### src/rtl/debounce_pkg.sv
// Shared constants and width helpers for the multi-channel debouncer.
// Widths are clamped to at least one bit so degenerate parameters still elaborate.
package debounce_pkg;

  localparam logic PRESSED  = 1'b1;
  localparam logic RELEASED = 1'b0;

  function automatic int safe_clog2(input int value);
    int w;
    w = $clog2(value);
    if (w < 1) begin
      w = 1;
    end
    return w;
  endfunction

  function automatic int prescale_width(input int sample_div);
    return safe_clog2(sample_div);
  endfunction

  function automatic int hold_width(input int hold_ticks);
    return safe_clog2(hold_ticks + 1);
  endfunction

endpackage

### src/rtl/debounce_channel.sv
// One debounced button: 2-flop synchroniser, sample shift register,
// registered level with press/release pulses and a long-press hold counter.
module debounce_channel
  import debounce_pkg::*;
#(
  parameter int DEPTH      = 4,
  parameter int ACTIVE_LOW = 1,
  parameter int HOLD_TICKS = 100
) (
  input  logic clk,
  input  logic rst,
  input  logic sample_tick_i,
  input  logic btn_i,
  output logic level_o,
  output logic press_pulse_o,
  output logic release_pulse_o,
  output logic long_pulse_o
);

  localparam logic RAW_IDLE = (ACTIVE_LOW != 0) ? 1'b1 : 1'b0;

  logic             sync1_q;
  logic             sync2_q;
  logic             sample_n;
  logic [DEPTH-1:0] shift_q;
  logic [DEPTH-1:0] shift_d;
  logic             level_q;
  logic             level_d;
  logic             press_q;
  logic             press_d;
  logic             release_q;
  logic             release_d;

  // Normalise polarity right after the synchroniser so everything downstream is pressed = 1.
  assign sample_n = (ACTIVE_LOW != 0) ? ~sync2_q : sync2_q;

  always_ff @(posedge clk) begin
    if (rst) begin
      sync1_q <= RAW_IDLE;
      sync2_q <= RAW_IDLE;
    end else begin
      sync1_q <= btn_i;
      sync2_q <= sync1_q;
    end
  end

  always_comb begin
    shift_d = shift_q;
    if (sample_tick_i) begin
      shift_d = {shift_q[DEPTH-2:0], sample_n};
    end
  end

  always_comb begin
    level_d   = level_q;
    press_d   = 1'b0;
    release_d = 1'b0;
    if ((&shift_q) && (level_q == RELEASED)) begin
      level_d = PRESSED;
      press_d = 1'b1;
    end else if ((~|shift_q) && (level_q == PRESSED)) begin
      level_d   = RELEASED;
      release_d = 1'b1;
    end
  end

  always_ff @(posedge clk) begin
    if (rst) begin
      shift_q   <= '0;
      level_q   <= RELEASED;
      press_q   <= 1'b0;
      release_q <= 1'b0;
    end else begin
      shift_q   <= shift_d;
      level_q   <= level_d;
      press_q   <= press_d;
      release_q <= release_d;
    end
  end

  assign level_o         = level_q;
  assign press_pulse_o   = press_q;
  assign release_pulse_o = release_q;

  generate
    if (HOLD_TICKS > 0) begin : g_hold
      localparam int HW = hold_width(HOLD_TICKS);
      localparam logic [HW-1:0] HOLD_MAX  = HW'(HOLD_TICKS);
      localparam logic [HW-1:0] HOLD_LAST = HW'(HOLD_TICKS - 1);

      logic [HW-1:0] hold_q;
      logic [HW-1:0] hold_d;
      logic          long_q;
      logic          long_d;

      // Saturating at HOLD_MAX is what limits long_pulse to once per press.
      always_comb begin
        hold_d = hold_q;
        long_d = 1'b0;
        if (level_q == RELEASED) begin
          hold_d = '0;
        end else if (sample_tick_i && (hold_q != HOLD_MAX)) begin
          hold_d = hold_q + 1'b1;
          long_d = (hold_q == HOLD_LAST);
        end
      end

      always_ff @(posedge clk) begin
        if (rst) begin
          hold_q <= '0;
          long_q <= 1'b0;
        end else begin
          hold_q <= hold_d;
          long_q <= long_d;
        end
      end

      assign long_pulse_o = long_q;
    end else begin : g_no_hold
      assign long_pulse_o = 1'b0;
    end
  endgenerate

endmodule

### src/rtl/debounce_array.sv
// Multi-channel push-button debouncer: one shared sample prescaler feeding
// N_CH independent debounce_channel instances.
module debounce_array
  import debounce_pkg::*;
#(
  parameter int N_CH       = 4,
  parameter int SAMPLE_DIV = 500000,
  parameter int DEPTH      = 4,
  parameter int ACTIVE_LOW = 1,
  parameter int HOLD_TICKS = 100
) (
  input  logic            clk,
  input  logic            rst,
  input  logic [N_CH-1:0] btn_in,
  output logic [N_CH-1:0] level_out,
  output logic [N_CH-1:0] press_pulse,
  output logic [N_CH-1:0] release_pulse,
  output logic [N_CH-1:0] long_pulse,
  output logic            sample_tick
);

  localparam int CNT_W = prescale_width(SAMPLE_DIV);
  localparam logic [CNT_W-1:0] CNT_LAST = CNT_W'(SAMPLE_DIV - 1);

  logic [CNT_W-1:0] count_q;
  logic [CNT_W-1:0] count_d;
  logic             tick_q;
  logic             tick_d;

  // Tick is registered on the wrap, so the first one appears SAMPLE_DIV cycles after reset.
  always_comb begin
    count_d = count_q + 1'b1;
    tick_d  = 1'b0;
    if (count_q == CNT_LAST) begin
      count_d = '0;
      tick_d  = 1'b1;
    end
  end

  always_ff @(posedge clk) begin
    if (rst) begin
      count_q <= '0;
      tick_q  <= 1'b0;
    end else begin
      count_q <= count_d;
      tick_q  <= tick_d;
    end
  end

  assign sample_tick = tick_q;

  genvar gi;
  generate
    for (gi = 0; gi < N_CH; gi++) begin : g_ch
      debounce_channel #(
        .DEPTH      (DEPTH),
        .ACTIVE_LOW (ACTIVE_LOW),
        .HOLD_TICKS (HOLD_TICKS)
      ) u_channel (
        .clk             (clk),
        .rst             (rst),
        .sample_tick_i   (tick_q),
        .btn_i           (btn_in[gi]),
        .level_o         (level_out[gi]),
        .press_pulse_o   (press_pulse[gi]),
        .release_pulse_o (release_pulse[gi]),
        .long_pulse_o    (long_pulse[gi])
      );
    end
  endgenerate

endmodule

### config.mk
export PLATFORM = asap7
export DESIGN_NAME = debounce_array
export DESIGN_NICKNAME = d
export VERILOG_FILES = /design/src/rtl/debounce_pkg.sv /design/src/rtl/debounce_channel.sv /design/src/rtl/debounce_array.sv
export SDC_FILE = /design/constraint.sdc
export NUM_CORES = 1
export LEC_CHECK = 0
export BUFFER_PORTS_ARGS = -buffer_cell BUFx2_ASAP7_75t_R
export CAP_MARGIN = 0
export CORE_AREA = 1.2 1.2 10.7 10.9
export CORNER = BC
export DETAILED_ROUTE_END_ITERATION = 16
export DIE_AREA = 0 0 11.9 12.1
export GPL_ROUTABILITY_DRIVEN = 0
export PLACE_DENSITY = 0.77
export SYNTH_ARGS = -nofsm -noshare
export SYNTH_HDL_FRONTEND = slang
export SYNTH_SLANG_ARGS = --single-unit
### constraint.sdc
# times in ps, capacitances in fF
create_clock -name clk -period 220 [get_ports clk]
set_clock_uncertainty 5 [all_clocks]
set_input_delay 44 -clock clk [delete_from_list [all_inputs] [get_ports clk]]
set_output_delay 44 -clock clk [all_outputs]
set_load 10 [all_outputs]
### asap7_excerpts/config.mk
# Excerpt of asap7/config.mk
# A value set with ?= is a default, which the design's own settings replace.
export DONT_USE_CELLS          = *x1p*_ASAP7* *xp*_ASAP7*
export DONT_USE_CELLS          += SDF* ICG*
export PLACE_DENSITY ?= 0.60
export MIN_ROUTING_LAYER       ?= M2
export MIN_CLK_ROUTING_LAYER   ?= M4
export MAX_ROUTING_LAYER       ?= M7
### asap7_excerpts/tech.lef
# Excerpt of asap7/lef/asap7_tech_1x_201209.lef
LAYER M1
  TYPE ROUTING ;
  DIRECTION VERTICAL ;
  PITCH 0.036 ;
  WIDTH 0.018 ;
END M1
LAYER M2
  TYPE ROUTING ;
  DIRECTION HORIZONTAL ;
  WIDTH 0.018 ;
  PITCH 0.045 0.036 ;
END M2
LAYER M3
  TYPE ROUTING ;
  DIRECTION VERTICAL ;
  PITCH 0.036 ;
  WIDTH 0.018 ;
END M3
LAYER M4
  TYPE ROUTING ;
  DIRECTION HORIZONTAL ;
  PITCH 0.048 ;
  WIDTH 0.024 ;
END M4
LAYER M5
  TYPE ROUTING ;
  DIRECTION VERTICAL ;
  PITCH 0.048 ;
  WIDTH 0.024 ;
END M5
LAYER M6
  TYPE ROUTING ;
  DIRECTION HORIZONTAL ;
  PITCH 0.064 ;
  WIDTH 0.032 ;
END M6
LAYER M7
  TYPE ROUTING ;
  DIRECTION VERTICAL ;
  PITCH 0.064 ;
  WIDTH 0.032 ;
  TYPE ROUTING ;
  DIRECTION VERTICAL ;
END M7
# Excerpt of asap7/lef/asap7sc7p5t_28_R_1x_220121a.lef
SITE asap7sc7p5t
  CLASS CORE ;
  SIZE 0.054 BY 0.270 ;
END asap7sc7p5t
### asap7_excerpts/setRC.tcl
# Excerpt of asap7/setRC.tcl
# Resistance in kohm and capacitance in fF, per um of wire. Final timing uses extracted values instead.
set_layer_rc -layer M2 -resistance 4.62311E-02 -capacitance 1.84542E-01
set_layer_rc -layer M3 -resistance 3.63251E-02 -capacitance 1.53955E-01
set_layer_rc -layer M4 -resistance 2.03083E-02 -capacitance 1.89434E-01
set_layer_rc -layer M5 -resistance 1.93005E-02 -capacitance 1.71593E-01
set_layer_rc -layer M6 -resistance 1.18619E-02 -capacitance 1.76146E-01
set_layer_rc -layer M7 -resistance 1.25311E-02 -capacitance 1.47030E-01
set_wire_rc -signal -resistance 3.23151E-02 -capacitance 1.73323E-01
set_wire_rc -clock -resistance 5.13971E-02 -capacitance 1.44549E-01
### asap7_excerpts/cells.lib
/* Excerpt of the cell library that the flow read, with its values unchanged. Cells: for some kinds
   of gate, the type with the most instances after synthesis of the first run. Some cells of the
   worst setup path after layout of the first run are included. Delay tables are given for some arcs
   of that path. Units and nominal conditions, the same in each file, are given once. Other cells,
   attributes and tables are omitted. */
/* asap7/lib/NLDM/asap7sc7p5t_INVBUF_RVT_FF_nldm_220122.lib.gz */
library (asap7sc7p5t_INVBUF_RVT_FF_nldm_211120) {
  delay_model : table_lookup;
  capacitive_load_unit (1,ff);
  leakage_power_unit : "1pW";
  time_unit : "1ps";
  voltage_unit : "1V";
  nom_temperature : 0;
  nom_voltage : 0.77;
  operating_conditions (PVT_0P77V_0C) {
    process : 1;
    temperature : 0;
    voltage : 0.77;
  }
  lu_table_template (delay_template_7x7_x1) {
    variable_1 : input_net_transition;
    variable_2 : total_output_net_capacitance;
  }
  cell (INVx1_ASAP7_75t_R) {
    area : 0.04374;
    leakage_power () {
      value : 32.6162;
    }
    pin (Y) {
      direction : output;
      function : "!A";
    }
    pin (A) {
      direction : input;
      capacitance : 0.683716;
    }
  }
  cell (INVx2_ASAP7_75t_R) {
    area : 0.05832;
    pin (Y) {
      direction : output;
      function : "!A";
      timing () {
        related_pin : "A";
        timing_sense : negative_unate;
        timing_type : combinational;
        cell_rise (delay_template_7x7_x1) {
          index_1 ("5, 10, 20, 40, 80, 160, 320");
          index_2 ("1.44, 2.88, 5.76, 11.52, 23.04, 46.08, 92.16");
          values ( \
            "4.89116, 6.83512, 10.7036, 18.2808, 33.4802, 63.7118, 124.294", \
            "6.27745, 8.52927, 12.3304, 19.9639, 35.1223, 65.3697, 125.889", \
            "8.25895, 11.2629, 15.8389, 23.4689, 38.5453, 68.7406, 129.233", \
            "10.978, 14.9511, 21.1601, 30.3434, 45.7047, 75.9444, 136.188", \
            "14.7425, 20.1642, 28.4331, 40.8575, 59.4439, 89.9515, 150.031", \
            "20.3441, 27.3995, 38.5863, 55.3843, 80.322, 117.479, 178.268", \
            "28.7247, 38.2065, 52.6754, 75.2637, 109.333, 159.068, 234.122" \
          );
        }
      }
    }
    pin (A) {
      direction : input;
      capacitance : 1.32045;
    }
  }
}
/* asap7/lib/NLDM/asap7sc7p5t_SIMPLE_RVT_FF_nldm_211120.lib.gz */
library (asap7sc7p5t_SIMPLE_RVT_FF_nldm_250407) {
  cell (AND3x1_ASAP7_75t_R) {
    area : 0.08748;
    cell_leakage_power : 64.4823;
    leakage_power () {
      value : 64.4823;
    }
    pin (Y) {
      direction : output;
      function : "(A * B * C)";
    }
    pin (A) {
      direction : input;
      capacitance : 0.653322;
    }
    pin (B) {
      direction : input;
      capacitance : 0.612447;
    }
    pin (C) {
      direction : input;
      capacitance : 0.645417;
    }
  }
  cell (NAND2x1_ASAP7_75t_R) {
    area : 0.08748;
    cell_leakage_power : 73.0228;
    leakage_power () {
      value : 73.0228;
    }
    pin (Y) {
      direction : output;
      function : "(!A) + (!B)";
    }
    pin (A) {
      direction : input;
      capacitance : 1.07898;
    }
    pin (B) {
      direction : input;
      capacitance : 1.08055;
    }
  }
}
/* asap7/lib/NLDM/asap7sc7p5t_SEQ_RVT_FF_nldm_220123.lib */
library (asap7sc7p5t_SEQ_RVT_FF_nldm_220123) {
  lu_table_template (delay_template_7x7) {
    variable_1 : input_net_transition;
    variable_2 : total_output_net_capacitance;
  }
  cell (DFFHQNx1_ASAP7_75t_R) {
    area : 0.2916;
    leakage_power () {
      value : 150.698;
    }
    pin (QN) {
      direction : output;
      function : "IQN";
      timing () {
        related_pin : "CLK";
        timing_sense : non_unate;
        timing_type : rising_edge;
        cell_fall (delay_template_7x7) {
          index_1 ("5, 10, 20, 40, 80, 160, 320");
          index_2 ("0.72, 1.44, 2.88, 5.76, 11.52, 23.04, 46.08");
          values ( \
            "32.221, 35.789, 41.5655, 50.4255, 65.2031, 92.4605, 145.878", \
            "33.746, 37.3171, 43.095, 51.954, 66.7169, 93.9906, 147.409", \
            "36.461, 40.0331, 45.8049, 54.6668, 69.46, 96.7046, 150.123", \
            "40.3932, 43.9543, 49.7248, 58.5865, 73.3693, 100.627, 154.045", \
            "45.564, 49.1282, 54.8955, 63.7651, 78.5317, 105.809, 159.231", \
            "52.3004, 55.8437, 61.6145, 70.4879, 85.2735, 112.537, 165.966", \
            "60.604, 64.1543, 69.9242, 78.7897, 93.5819, 120.861, 174.31" \
          );
        }
      }
    }
    pin (CLK) {
      direction : input;
      capacitance : 0.52201;
    }
    pin (D) {
      direction : input;
      capacitance : 0.62135;
    }
    ff (IQN,IQNN) {
      clocked_on : "CLK";
      next_state : "!D";
    }
  }
}
### Word-level counts from Yosys, hierarchy flattened

Cells that the tools add are included.

| operators by class | value |
|---|---|
| muxes and demuxes | 17 |
| reduce and logical (&&, ||, !) cells | 41 |
| eq/ne operators | 9 |
| $add $sub $neg | 5 |
| bitwise operators | 12 |

Operator list:

| cell | number |
|---|---|
| $add 7x1->7 const B | 4 |
| $eq 7x7->1 const B | 4 |
| $ne 7x7->1 const B | 4 |
| $add 19x1->19 const B | 1 |
| $eq 19x19->1 const B | 1 |
| $reduce_or 2->1 | 9 |
| $mux 1 | 17 |
| $reduce_and 4->1 | 4 |
| $reduce_or 4->1 | 4 |
| $logic_and 1x1->1 | 12 |
| $not 1->1 | 12 |
| $reduce_or 3->1 | 4 |
| $reduce_bool 2->1 | 4 |
| $logic_not 1->1 | 4 |

| storage, ports and cells | value |
|---|---|
| bits of input ports | 6 |
| output and inout port bits | 17 |
| register bits | 88 |
| word-level logic and storage cells | 118 |

### Longest topological paths before layout

Gate-level depths: netlist of the first run.

| logic depth | value |
|---|---|
| word-level depth | 5 |
| mapped depth | 6 |
| gate-level depth less buffers | 4 |

### Cells and area by module

Synthesis of the first run repeated with hierarchy kept, for this count alone.

| second synthesis, totals | value |
|---|---|
| cells, all modules | 375 |
| area, all modules | 52.065 um^2 |

Modules (own cells, without submodules):

| module | area an instance (um^2) | instances | cells each | sequential area each (um^2) |
|---|---|---|---|---|
| debounce_channel | 9.667 | 4 | 70 | 4.957 |
| debounce_array | 13.399 | 1 | 95 | 5.832 |

### Worst setup path before layout of the first run

Ideal clock, no wire load.

| timing path | value |
|---|---|
| kind | register -> register |
| from | register count_q[0] |
| to | register count_q[15] |
| arrival | 174.9 ps |
| library setup time | 10.1 ps |
| stages on the path, launching flop included | 5 |
| setup slack | 30.0 ps |
| period minus slack after synthesis | 190.0 ps |
| buffers on the path | 0 |
| path through | DFFHQNx1 OR5x1 OR5x1 OA21x2 OA211x2 |

| on the way | value |
|---|---|
| longest elaborated chain between the ends | 2 |

RTL lines:

| element | line | text |
|---|---|---|
| from (decl) | debounce_array.sv:25 | `logic [CNT_W-1:0] count_q;` |
| from (signal assigned) | debounce_array.sv:45 | `count_q <= count_d;` |
| parallel branches: the longest is 2 deep, another holds $add 19x1->19 | n/a |  |

Several ways; the timed one is not identified.
A chain may end at the register's enable or synchronous reset.

### Final worst setup path of the first run

| timing path | value |
|---|---|
| from | register tick_q (netlist: sample_tick) |
| to | output port sample_tick |

RTL lines:

| element | line | text |
|---|---|---|
| from (decl) | debounce_array.sv:27 | `logic tick_q;` |
| from (signal assigned) | debounce_array.sv:46 | `tick_q <= tick_d;` |
| to (decl) | debounce_array.sv:19 | `output logic sample_tick` |

No word-level cell between the ends.

### Cells and area after synthesis of the first run, for the excerpt's cell types

Instances and area:

| library cell | number | area of all instances (um^2) |
|---|---|---|
| DFFHQNx1 | 88 | 25.661 |
| NAND2x1 | 49 | 4.287 |
| INVx1 | 43 | 1.881 |
| AND3x1 | 35 | 3.062 |
| types not in the excerpt (18) | 177 | 17.904 |
| total | 392 | 52.794 |

### Slew, load and delay along the final worst setup path of the first run

Extracted parasitics: loads include the wires, and delays are computed at the effective capacitance, not at the whole load.

| start of the path | value |
|---|---|
| kind | register -> output |
| launch clock arrival | 47.9 ps |

Arc by arc:

| library cell | timing arc | transitions | input wire delay (ps) | input slew (ps) | output load (fF) | arc delay (ps) | output arrival (ps) |
|---|---|---|---|---|---|---|---|
| DFFHQNx1 | CLK -> QN | rise -> fall | 0.0 | 29.7 | 2.12 | 44.6 | 92.5 |
| BUFx6f | A -> Y | fall -> fall | 0.1 | 21.4 | 16.60 | 21.4 | 114.0 |
| INVx2 | A -> Y | fall -> rise | 3.2 | 21.9 | 6.60 | 17.1 | 134.3 |
| BUFx3 | A -> Y | rise -> rise | 1.0 | 24.7 | 10.11 | 24.7 | 160.0 |

| end of the path | value |
|---|---|
| arrival | 161.0 ps |
| data required time | 171.0 ps |
| setup slack | 10.0 ps |

==> results of run 1 <==
## state kept, by name, indices dropped and copies added, names as in the netlist
register	flops
count_q	19
g_ch.u_channel.g_hold.hold_q	28
g_ch.u_channel.level_o	4
g_ch.u_channel.long_pulse_o	4
g_ch.u_channel.press_pulse_o	4
g_ch.u_channel.release_pulse_o	4
g_ch.u_channel.shift_q	16
g_ch.u_channel.sync1_q	4
g_ch.u_channel.sync2_q	4
sample_tick	1
## cell type report
class | instances | share of cell area
Clock buffer | 14 | 0.0291
Inverter | 43 | 0.0329
Tap cell | 70 | 0.0355
Clock inverter | 2 | 0.00304
Timing Repair Buffer | 38 | 0.0534
Multi-Input combinational cell | 232 | 0.400
Sequential cell | 88 | 0.446
## per-layer routing
metal | GRT usage | vias to the layer above | routed length, um
M5 | 0.0178 | 0 | 13
M1 | - | 1337 | -
M2 | 0.141 | 1652 | 300
M7 | 0 | - | 0
M6 | 0 | 0 | 0
M3 | 0.129 | 87 | 360
M4 | 0.0261 | 19 | 43
## worst register-to-register path: stages (launching register included)
cell      delay, ps
DFFHQNx1         48
OR5x1            38
BUFx3            22
OR3x1            42
OAI21x1          17
OA211x2          21
## worst paths after layout
check,startpoint,endpoint,slack (ps)
min,btn_in[2],g_ch[2].u_channel.sync1_q$_SDFF_PP1_,13
max,sample_tick$_SDFF_PP0_,sample_tick,10
min reg2reg,g_ch[0].u_channel.sync1_q$_SDFF_PP1_,g_ch[0].u_channel.sync2_q$_SDFF_PP1_,26
max reg2reg,count_q[3]$_SDFF_PP0_,count_q[16]$_SDFF_PP0_,18
## power by group through the flow
stage | clock network, mW | logic, mW | registers (mW)
2_1_floorplan | 0 | 0.0162 | 0.630
3_3_place_gp | 0 | 0.0221 | 0.629
3_5_place_dp | 0 | 0.0222 | 0.629
4_1_cts | 0.397 | 0.0223 | 0.605
5_1_grt | 0.413 | 0.0247 | 0.606
6_report | 0.393 | 0.0237 | 0.605
## synth_stat cells
| cell | n | area [um^2] |
|---|---|---|
| DFFHQNx1 | 88 | 25.7 |
| OAI21x1 | 13 | 1.52 |
| AND3x2 | 6 | 0.612 |
| OR4x1 | 12 | 1.22 |
| NOR2x1 | 13 | 1.14 |
| BUFx2 | 26 | 1.90 |
| AND3x1 | 35 | 3.06 |
| OR5x1 | 10 | 1.17 |
| NAND2x1 | 49 | 4.29 |
| BUFx3 | 2 | 0.175 |
| AO21x1 | 4 | 0.350 |
| OA211x2 | 22 | 2.57 |
| BUFx6f | 1 | 0.146 |
| OR2x2 | 19 | 1.66 |
| INVx1 | 43 | 1.88 |
| OR3x1 | 21 | 1.84 |
| XNOR2x2 | 4 | 0.642 |
| AND2x4 | 4 | 0.583 |
| AND2x2 | 4 | 0.350 |
| XOR2x2 | 3 | 0.481 |
| OA21x2 | 9 | 0.919 |
| NOR3x1 | 4 | 0.642 |
## timing repair
item	4_1_cts	5_1_grt
setup buffers	0	1
hold buffers	0	4
setup endpoints to repair	1	1
endpoints found under the hold margin	0	4
pin swaps	0	0
cloned	0	0
gates resized for setup	2	0
## kinds of logic after synthesis
logic type / after synthesis / synth area share
buf+inv: 72 / 0.0776
flops: 88 / 0.486
simple gates: 177 / 0.314
xor+xnor: 7 / 0.0213
compound gates: 48 / 0.101
==> flow_metrics.py, run 1 <==
metrics = {
    "detailed_routing": {
        "dr_total_vias": 3095,
        "postRouteWirelength_um": 717,
        "routed_wire_length_per_instance_um": 1.47,
        "drt_first_iter_violations": 65,
        "detail_route.drc_violations": 0,
        "ant_nets": 0,
        "dr.pass1.iters": 3,
        "routed_via_density": 6.36,
    },
    "floorplanning": {
        "coreArea_um2": 89.3,
        "die_area_um2": 144,
        "die-height_um": 12.1,
        "rows": 35,
        "dieWidth_um": 11.9,
        "initial_utilization": 0.591,
        "io-pin-count": 23,
    },
    "pwr": {
        "power_frac_seq": 0.592,
        "clock_power_share": 0.385,
        "p_leak_nw": 36.4,
        "max-vdd-ir-drop_mv": 6.10,
        "cell_internal_pwr_mw": 0.800,
        "power.total_mw": 1.02,
        "pwr-share-comb": 0.023,
        "power_switching_share": 0.217,
        "power-per-cell-area_nw_per_um2": 17800,
        "p_switching_mw": 0.222,
    },
    "cts": {
        "tritoncts": "done",
        "cts-buffers-inserted": 9,
        "numClockSinks": 88,
        "worst_skew_pair.late_latency_ps": 49,
        "clock_pin_slew_on_the_worst_setup_and_hold_paths_ps": 32,
        "clk_path_buf_depth": 2,
        "htree_num_levels": 3,
        "root_buffer": "BUFx2",
    },
    "layout": {
        "nets": 418,
        "area.sequential_um2": 25.7,
        "flow.area_growth_from_synthesis_pct": 9.03,
        "layout.cells.non_filler": 487,
        "design_area_um2": 57.6,
        "antenna-diode-count": 0,
        "multi_input_area_um2": 23.0,
        "postLayoutCoreUtil": 0.645,
        "final_common_cell": "DFFHQNx1",
        "final.fill_count": 459,
        "ratio_of_cells_with_drive_above_1_in_the_final_layout": 0.302,
        "layout_common_cells": "DFFHQNx1, NAND2x1, INVx1",
    },
    "global_routing": {
        "grt_overflow_total": 0,
        "gr-usage-all-layers": 0.0641,
        "grt_first_pass_wirelength_mm": 1.24,
        "maximum_number_of_pins_on_one_net_before_global_route_repair": 23,
        "first_global_vias": 2993,
    },
    "yosys": {
        "avgSynthCellArea_um2": 0.135,
        "synth_sequential_area_ratio": 0.486,
        "yosysWarnings": 1,
        "synth.ff_latch_count": 88,
        "synth_nets": 398,
        "syn-cell-area_um2": 52.8,
        "number_of_cells_produced_by_synthesis": 392,
        "yosys.cell_types.count": 22,
    },
    "sta": {
        "max_slew.worst_pin.slew_ps": 55.1,
        "fin_tns_setup_ps": 0,
        "hold_slack_ps": 13.4,
        "final_min_period_over_clock_period": 0.955,
        "layout_min_cycle_time_ps": 210,
        "final-setup-viol-count": 0,
        "final_hold_viol_count": 0,
        "max_slew_violations": 0,
        "fin_ws_ps": 9.99,
        "maxSlewHeadroom": 0.828,
        "maximum_frequency_from_static_timing_analysis_mhz": 4760,
        "rsz0062_at_grt": "false",
    },
    "job": {
        "maxCapViolCount": 0,
    },
    "min_path": {
        "min_delay_path_depth": 3,
        "timing.hold.worst.class": "in -> reg",
    },
    "place": {
        "hpwl_um": 514,
        "place_area_um2": 55.3,
        "port_buffers": 22,
        "dp_worst_setup_slack_ps": 19.7,
        "post-place-cells": 466,
    },
    "setup_path": {
        "crit_path_cell_trace": "BUFx6f, INVx2, BUFx3",
        "critPathLaunchType": "register",
        "r2r_cells": 5,
        "critical_path_class": "reg -> out",
        "crit_path_end_kind": "output pin",
        "critPathSlowestCell": "DFFHQNx1",
        "cp.required_ps": 171,
        "critPathArrivalTime_ps": 161,
        "critical-path-max-stage-delay_ps": 45,
        "critical_path_depth": 3,
        "path_buf_inv": 3,
        "critical_path_peak_fanout": 18,
        "worst_path_dominant_cell_family": "buffers and inverters",
    },
    "run_status": {
        "outcome": "finished, final reports clean",
    },
}
(Power assumes the default switching activity.)
==> inputs of run 2 (changes only) <==
PLACE_DENSITY = 0.76   (was 0.77)
REMOVE_ABC_BUFFERS = 1   (was default)
SYNTH_HIERARCHICAL = 1   (was default)
SYNTH_MINIMUM_KEEP_SIZE = 0   (was default)
==> run 2 against run 1 <==
  * Final cell count up 2.1%
  * Via count up 3.5%
  * Flip-flop and latch count unchanged
  * Core utilization increased by 1.2 points
  * Power decreased by 1.8%
  * First-iteration DRC count increased by 45%
  * Clock-buffer cell count shrank 1
  * Largest cell class unchanged
==> flow_metrics.py, run 2 <==
metrics = {
    "detailed_routing": {
        "ant_nets": 0,
        "dr.pass1.iters": 3,
        "postRouteWirelength_um": 692,
        "routed_wire_length_per_instance_um": 1.39,
        "routed_via_density": 6.44,
        "dr_total_vias": 3202,
        "drt_first_iter_violations": 94,
        "detail_route.drc_violations": 0,
    },
    "yosys": {
        "asyncSetResetFlopFracSynth": 0,
        "avgSynthCellArea_um2": 0.139,
        "synth_most_common_cell": "DFFHQNx1",
        "number_of_cells_produced_by_synthesis": 375,
        "syn-cell-area_um2": 52.1,
        "synth_sequential_area_ratio": 0.493,
        "synth.ff_latch_count": 88,
        "synth_top_cell_by_area": "DFFHQNx1",
        "yosys.cell_types.count": 30,
        "synth_common_cells": "DFFHQNx1, INVx1, NAND2x1",
        "ys_dominant_reg_cell": "DFFHQNx1",
        "yosysWarnings": 36,
        "post-synth-top-area-fraction": 0.493,
        "synthTopCellsByArea": "DFFHQNx1, OAI21x1, NAND2x1",
    },
    "cts": {
        "root_buffer": "BUFx2",
        "clock_pin_slew_on_the_worst_setup_and_hold_paths_ps": 30,
        "htree_num_levels": 3,
        "worst_skew_pair.late_latency_ps": 49,
        "numClockSinks": 88,
        "clk_path_buf_depth": 2,
        "cts-buffers-inserted": 9,
        "tritoncts": "done",
        "postCtsSetupRepairBufs": 0,
    },
    "layout": {
        "largest_reg_flops": 28,
        "final_common_cell": "DFFHQNx1",
        "layout.cells.non_filler": 497,
        "final.fill_count": 449,
        "nets": 428,
        "register_with_the_highest_flop_count": "g_ch.u_channel/g_hold.hold_q",
        "design_area_um2": 58.7,
        "layout_common_cells": "DFFHQNx1, INVx1, BUFx2",
        "largest_registers_ranked_by_flip_flop_count": "g_ch.u_channel/g_hold.hold_q: 28 flops, count_q: 19 flops, g_ch.u_channel/shift_q: 16 flops",
        "ratio_of_cells_with_drive_above_1_in_the_final_layout": 0.307,
        "flow.area_growth_from_synthesis_pct": 12.7,
        "antenna-diode-count": 0,
    },
    "place": {
        "place_area_um2": 56.7,
        "hpwl_um": 505,
        "port_buffers": 22,
        "post-place-cells": 478,
    },
    "pwr": {
        "clock_power_share": 0.376,
        "max-vdd-ir-drop_mv": 5.17,
        "pwr-share-comb": 0.022,
        "p_switching_mw": 0.223,
        "power-per-cell-area_nw_per_um2": 17100,
        "cell_internal_pwr_mw": 0.781,
        "power_frac_seq": 0.602,
        "power_switching_share": 0.222,
        "p_leak_nw": 36.8,
    },
    "floorplanning": {
        "dieWidth_um": 11.9,
        "die-height_um": 12.1,
        "die_area_um2": 144,
        "coreArea_um2": 89.3,
        "io-pin-count": 23,
        "initial_utilization": 0.583,
        "rows": 35,
    },
    "sta": {
        "maxSlewHeadroom": 0.816,
        "max_slew_violations": 0,
        "rsz0062_at_grt": "false",
        "final_min_period_over_clock_period": 0.916,
        "fin_tns_setup_ps": 0,
        "final-setup-viol-count": 0,
        "maximum_frequency_from_static_timing_analysis_mhz": 4960,
        "final_hold_viol_count": 0,
        "max_slew.worst_pin.slew_ps": 59.0,
        "layout_min_cycle_time_ps": 201,
    },
    "setup_path": {
        "critPathLaunchType": "register",
        "critPathArrivalTime_ps": 153,
        "cp.required_ps": 171,
        "slack_of_the_worst_reg_to_reg_path_ps": 25,
        "crit_path_end_kind": "output pin",
        "critical_path_class": "reg -> out",
        "critical_path_peak_fanout": 19,
    },
    "global_routing": {
        "grt_first_pass_wirelength_mm": 1.24,
        "gr-usage-all-layers": 0.0629,
        "maximum_number_of_pins_on_one_net_before_global_route_repair": 17,
        "first_global_vias": 3024,
        "grt_overflow_total": 0,
    },
    "run_status": {
        "outcome": "finished, final reports clean",
    },
    "min_path": {
        "timing.hold.worst.class": "in -> reg",
    },
    "job": {
        "maxCapViolCount": 0,
    },
}
-- run 2: cell types whose count changed after synthesis, sizes merged, moves of 4 or more --
| cell | delta |
|---|---|
| BUF | -26 |
| NAND2 | -19 |
| INV | +17 |
| OAI21 | +16 |
| AND4 | +12 |
| AND3 | -8 |
| OR2 | -7 |
| NOR2 | -5 |
| OA21 | -5 |
| OR4 | +5 |
| AOI21 | +4 |
| AOI211 | +4 |
-- run 2: cell type report --
type / count / area [um^2] / share of cell area
repair buffers: 39 / 3.19 / 0.0544
well taps: 70 / 2.04 / 0.0348
clock buffers: 13 / 1.47 / 0.0251
multi-input cells: 224 / 23.3 / 0.397
inverters: 60 / 2.76 / 0.0470
flip-flops and latches: 88 / 25.7 / 0.437
clock inverters: 3 / 0.248 / 0.00423
-- run 2: metrics by stage --
| stage | utilization | total power, mW | hold slack [ps] | setup WS (ps) |
|---|---|---|---|---|
| 2_1_floorplan | - | 0.640 | 25.4 | -36.0 |
| 3_5_place_dp | 0.635 | 0.649 | 26.0 | 23.6 |
| 3_3_place_gp | 0.635 | 0.649 | 25.7 | 26.4 |
| 6_report | 0.657 | 1.00 | 12.7 | 18.5 |
| 5_1_grt | 0.657 | 1.03 | 8.96 | 9.64 |
| 4_1_cts | 0.655 | 1.01 | 0.0553 | 0.359 |
-- run 2: worst paths after layout --
kind | from | endpoint | depth (start not counted)
setup reg to reg | count_q[2]$_SDFF_PP0_ | count_q[15]$_SDFF_PP0_ | 5
hold reg to reg | g_ch[3].u_channel/sync1_q$_SDFF_PP1_ | g_ch[3].u_channel/sync2_q$_SDFF_PP1_ | 1
hold / removal | rst | count_q[4]$_SDFF_PP0_ | 3
setup / recovery | sample_tick$_SDFF_PP0_ | sample_tick | 3
-- run 2: layer usage --
metal  share of wire  track usage  routed length (um)
M2              0.44        0.154                 302
M5             0.017       0.0178                  12
M4             0.072       0.0258                  50
M7                 0            0                   0
M3              0.47        0.113                 327
M6                 0            0                   0
-- run 2: power by group through the flow --
| stage | Combinational, mW | Clock (mW) | Sequential (mW) |
|---|---|---|---|
| final | 0.0219 | 0.377 | 0.605 |
| after global routing | 0.0230 | 0.399 | 0.605 |
| after CTS | 0.0208 | 0.380 | 0.605 |
| after detailed placement | 0.0204 | 0 | 0.629 |
| after global placement | 0.0203 | 0 | 0.629 |
| after floorplan | 0.0104 | 0 | 0.630 |
-- run 2: cell families (layout without fill, tap and decap cells) --
group / Yosys count / count (layout) / synth area share
compound gates: 67 / 67 / 0.153
flops: 88 / 88 / 0.493
simple gates: 149 / 149 / 0.269
buf+inv: 63 / 115 / 0.0599
xor+xnor: 8 / 8 / 0.0246
-- run 2: worst max-delay path, cell delays in order (launching register included) --
cell and delay [ps]:
DFFHQNx1 42, INVx2 13, BUFx6f 22, BUFx4f 23
-- run 2: timing repair --
item                                   CTS  global route
endpoints found under the hold margin    1             3
setup endpoints to repair                1             1
hold buffers                             1             3
resized for setup                        3             0
==> inputs of run 3 (changes only) <==
CORE_AREA = 1.2 1.2 12.1 9.6   (was 1.2 1.2 10.7 10.9)
DIE_AREA = 0 0 13.3 10.8   (was 0 0 11.9 12.1)
==> run 3 against run 2 <==
  * Clock power up 33%
  * Largest cell class unchanged
  * Combinational power up 2%
  * Hold slack worse by 9.4 ps
  * Sequential power about the same
  * Critical endpoint is now count_q[12]$_SDFF_PP0_
  * Routed wire length up 7.4%
  * Worst setup slack worse by 7.3 ps
  * Critical path type is now reg -> reg
  * Core utilization up 1.6 points
==> flow_metrics.py, run 3 (synthesis gave the netlist of run 2 again) <==
metrics = {
    "run_status": {
        "outcome": "finished, final reports clean",
    },
    "detailed_routing": {
        "postRouteWirelength_um": 743,
        "dr.pass1.iters": 4,
        "m3WireLength_um": 333,
        "routed_wire_length_per_instance_um": 1.52,
        "dr_total_vias": 3279,
        "drt_first_iter_violations": 86,
        "detail_route.drc_violations": 0,
        "ant_nets": 0,
        "routed_via_density": 6.72,
        "detailroute.wirelength.m4_um": 46,
        "wl_m2_um": 344,
    },
    "cts": {
        "worst_skew_pair.late_latency_ps": 48,
        "clk_path_buf_depth": 2,
        "numClockSinks": 88,
        "postCtsSetupRepairBufs": 0,
        "tritoncts": "done",
        "htree_num_levels": 3,
        "root_buffer": "BUFx4",
        "clock_pin_slew_on_the_worst_setup_and_hold_paths_ps": 19,
        "cts-buffers-inserted": 9,
    },
    "sta": {
        "max_slew_violations": 0,
        "final_min_period_over_clock_period": 0.949,
        "final_hold_viol_count": 0,
        "max_slew.worst_pin.slew_ps": 59.6,
        "layout_min_cycle_time_ps": 209,
        "rsz0062_at_grt": "false",
        "maximum_frequency_from_static_timing_analysis_mhz": 4790,
        "fin_tns_setup_ps": 0,
        "maxSlewHeadroom": 0.814,
        "final-setup-viol-count": 0,
    },
    "setup_path": {
        "critPathLaunchType": "register",
        "critical_path_peak_fanout": 13,
        "cp.required_ps": 255,
        "critical_path_class": "reg -> reg",
        "r2r_cells": 4,
        "crit_path_end_kind": "register",
        "critPathArrivalTime_ps": 244,
    },
    "place": {
        "port_buffers": 22,
        "hpwl_um": 534,
        "place_area_um2": 56.5,
    },
    "floorplanning": {
        "io-pin-count": 23,
        "coreArea_um2": 87.9,
        "die_area_um2": 144,
        "die-height_um": 10.8,
        "rows": 30,
        "initial_utilization": 0.592,
        "dieWidth_um": 13.3,
    },
    "layout": {
        "final_common_cell": "DFFHQNx1",
        "largest_registers_ranked_by_flip_flop_count": "g_ch.u_channel/g_hold.hold_q: 28 flops, count_q: 19 flops, g_ch.u_channel/shift_q: 16 flops",
        "nets": 429,
        "flow.area_growth_from_synthesis_pct": 13.6,
        "postLayoutCoreUtil": 0.673,
        "largest_reg_flops": 28,
        "final.fill_count": 454,
        "design_area_um2": 59.2,
        "layout_common_cells": "DFFHQNx1, INVx1, NAND2x1",
        "antenna-diode-count": 0,
        "ratio_of_cells_with_drive_above_1_in_the_final_layout": 0.306,
        "register_with_the_highest_flop_count": "g_ch.u_channel/g_hold.hold_q",
    },
    "min_path": {
        "timing.hold.worst.class": "in -> reg",
        "min_delay_path_depth": 2,
    },
    "pwr": {
        "max-vdd-ir-drop_mv": 10.9,
        "p_leak_nw": 37.8,
        "power-per-cell-area_nw_per_um2": 19100,
    },
    "job": {
        "maxCapViolCount": 0,
    },
    "global_routing": {
        "grt_first_pass_wirelength_mm": 1.26,
        "gr-usage-all-layers": 0.0669,
        "first_global_vias": 2917,
        "maximum_number_of_pins_on_one_net_before_global_route_repair": 22,
        "grt_overflow_total": 0,
    },
}
-- run 3: cell types whose count changed in the layout (fill, tap and decap cells not counted) --
cell    delta
BUFx12     +1
BUFx24     +1
INVx2      -1
BUFx3      +4
BUFx4f     -1
BUFx2     -10
BUFx6f     -1
BUFx4      +9
INVx1      +1
INVx3      -2
-- run 3: stage by stage --
step | hold slack, ps | power (mW) | worst slack (ps) | std cells
after global placement | 25.6 | 0.650 | 10.9 | 470
after detailed placement | 25.7 | 0.650 | 10.1 | 470
after CTS | 1.31 | 1.13 | 12.8 | 486
final | 3.21 | 1.13 | 11.2 | 488
after floorplan | 25.4 | 0.640 | -36.0 | 372
after global routing | 0.0995 | 1.15 | 7.37 | 488
-- run 3: worst paths after layout --
check	to	slack, ps	start
min	g_ch[1].u_channel/sync1_q$_SDFF_PP1_	3	btn_in[1]
max	count_q[12]$_SDFF_PP0_	11	count_q[4]$_SDFF_PP0_
max reg2reg	count_q[12]$_SDFF_PP0_	11	count_q[4]$_SDFF_PP0_
min reg2reg	g_ch[1].u_channel/sync2_q$_SDFF_PP1_	25	g_ch[1].u_channel/sync1_q$_SDFF_PP1_
-- run 3: layout make-up --
cell class	count	area (um^2)	area share
clock buffer	15	2.41	0.0407
clock inverter	1	0.102	0.00173
inverter	60	2.74	0.0463
multi-input combinational	224	23.3	0.394
sequential	88	25.7	0.434
tap	60	1.75	0.0296
timing repair buffer	40	3.21	0.0542
-- run 3: routing by layer --
layer / vias up / track usage / part of all wire
M1: 1387 / - / -
M2: 1758 / 0.160 / 0.46
M3: 112 / 0.118 / 0.45
M4: 22 / 0.0268 / 0.062
M5: 0 / 0.0228 / 0.026
M6: 0 / 0 / 0
M7: - / 0 / 0
-- run 3: where the power goes --
| part | total, mW | internal, mW | switching (mW) |
|---|---|---|---|
| clock network | 0.502 | 0.294 | 0.207 |
| registers | 0.605 | 0.603 | 0.00183 |
| logic | 0.0224 | 0.0108 | 0.0116 |
| total | 1.13 | 0.908 | 0.221 |
-- run 3: what timing repair did --
action / 4_1_cts / 5_1_grt
endpoints found under the hold margin: 0 / 2
hold buffers: 0 / 2
resized for setup: 0 / 0
-- run 3: critical path: stages, from the launching register on --
cell and delay (ps):
DFFHQNx1 41, OR5x1 51, OR4x2 55, XOR2x2 32, AND2x2 14
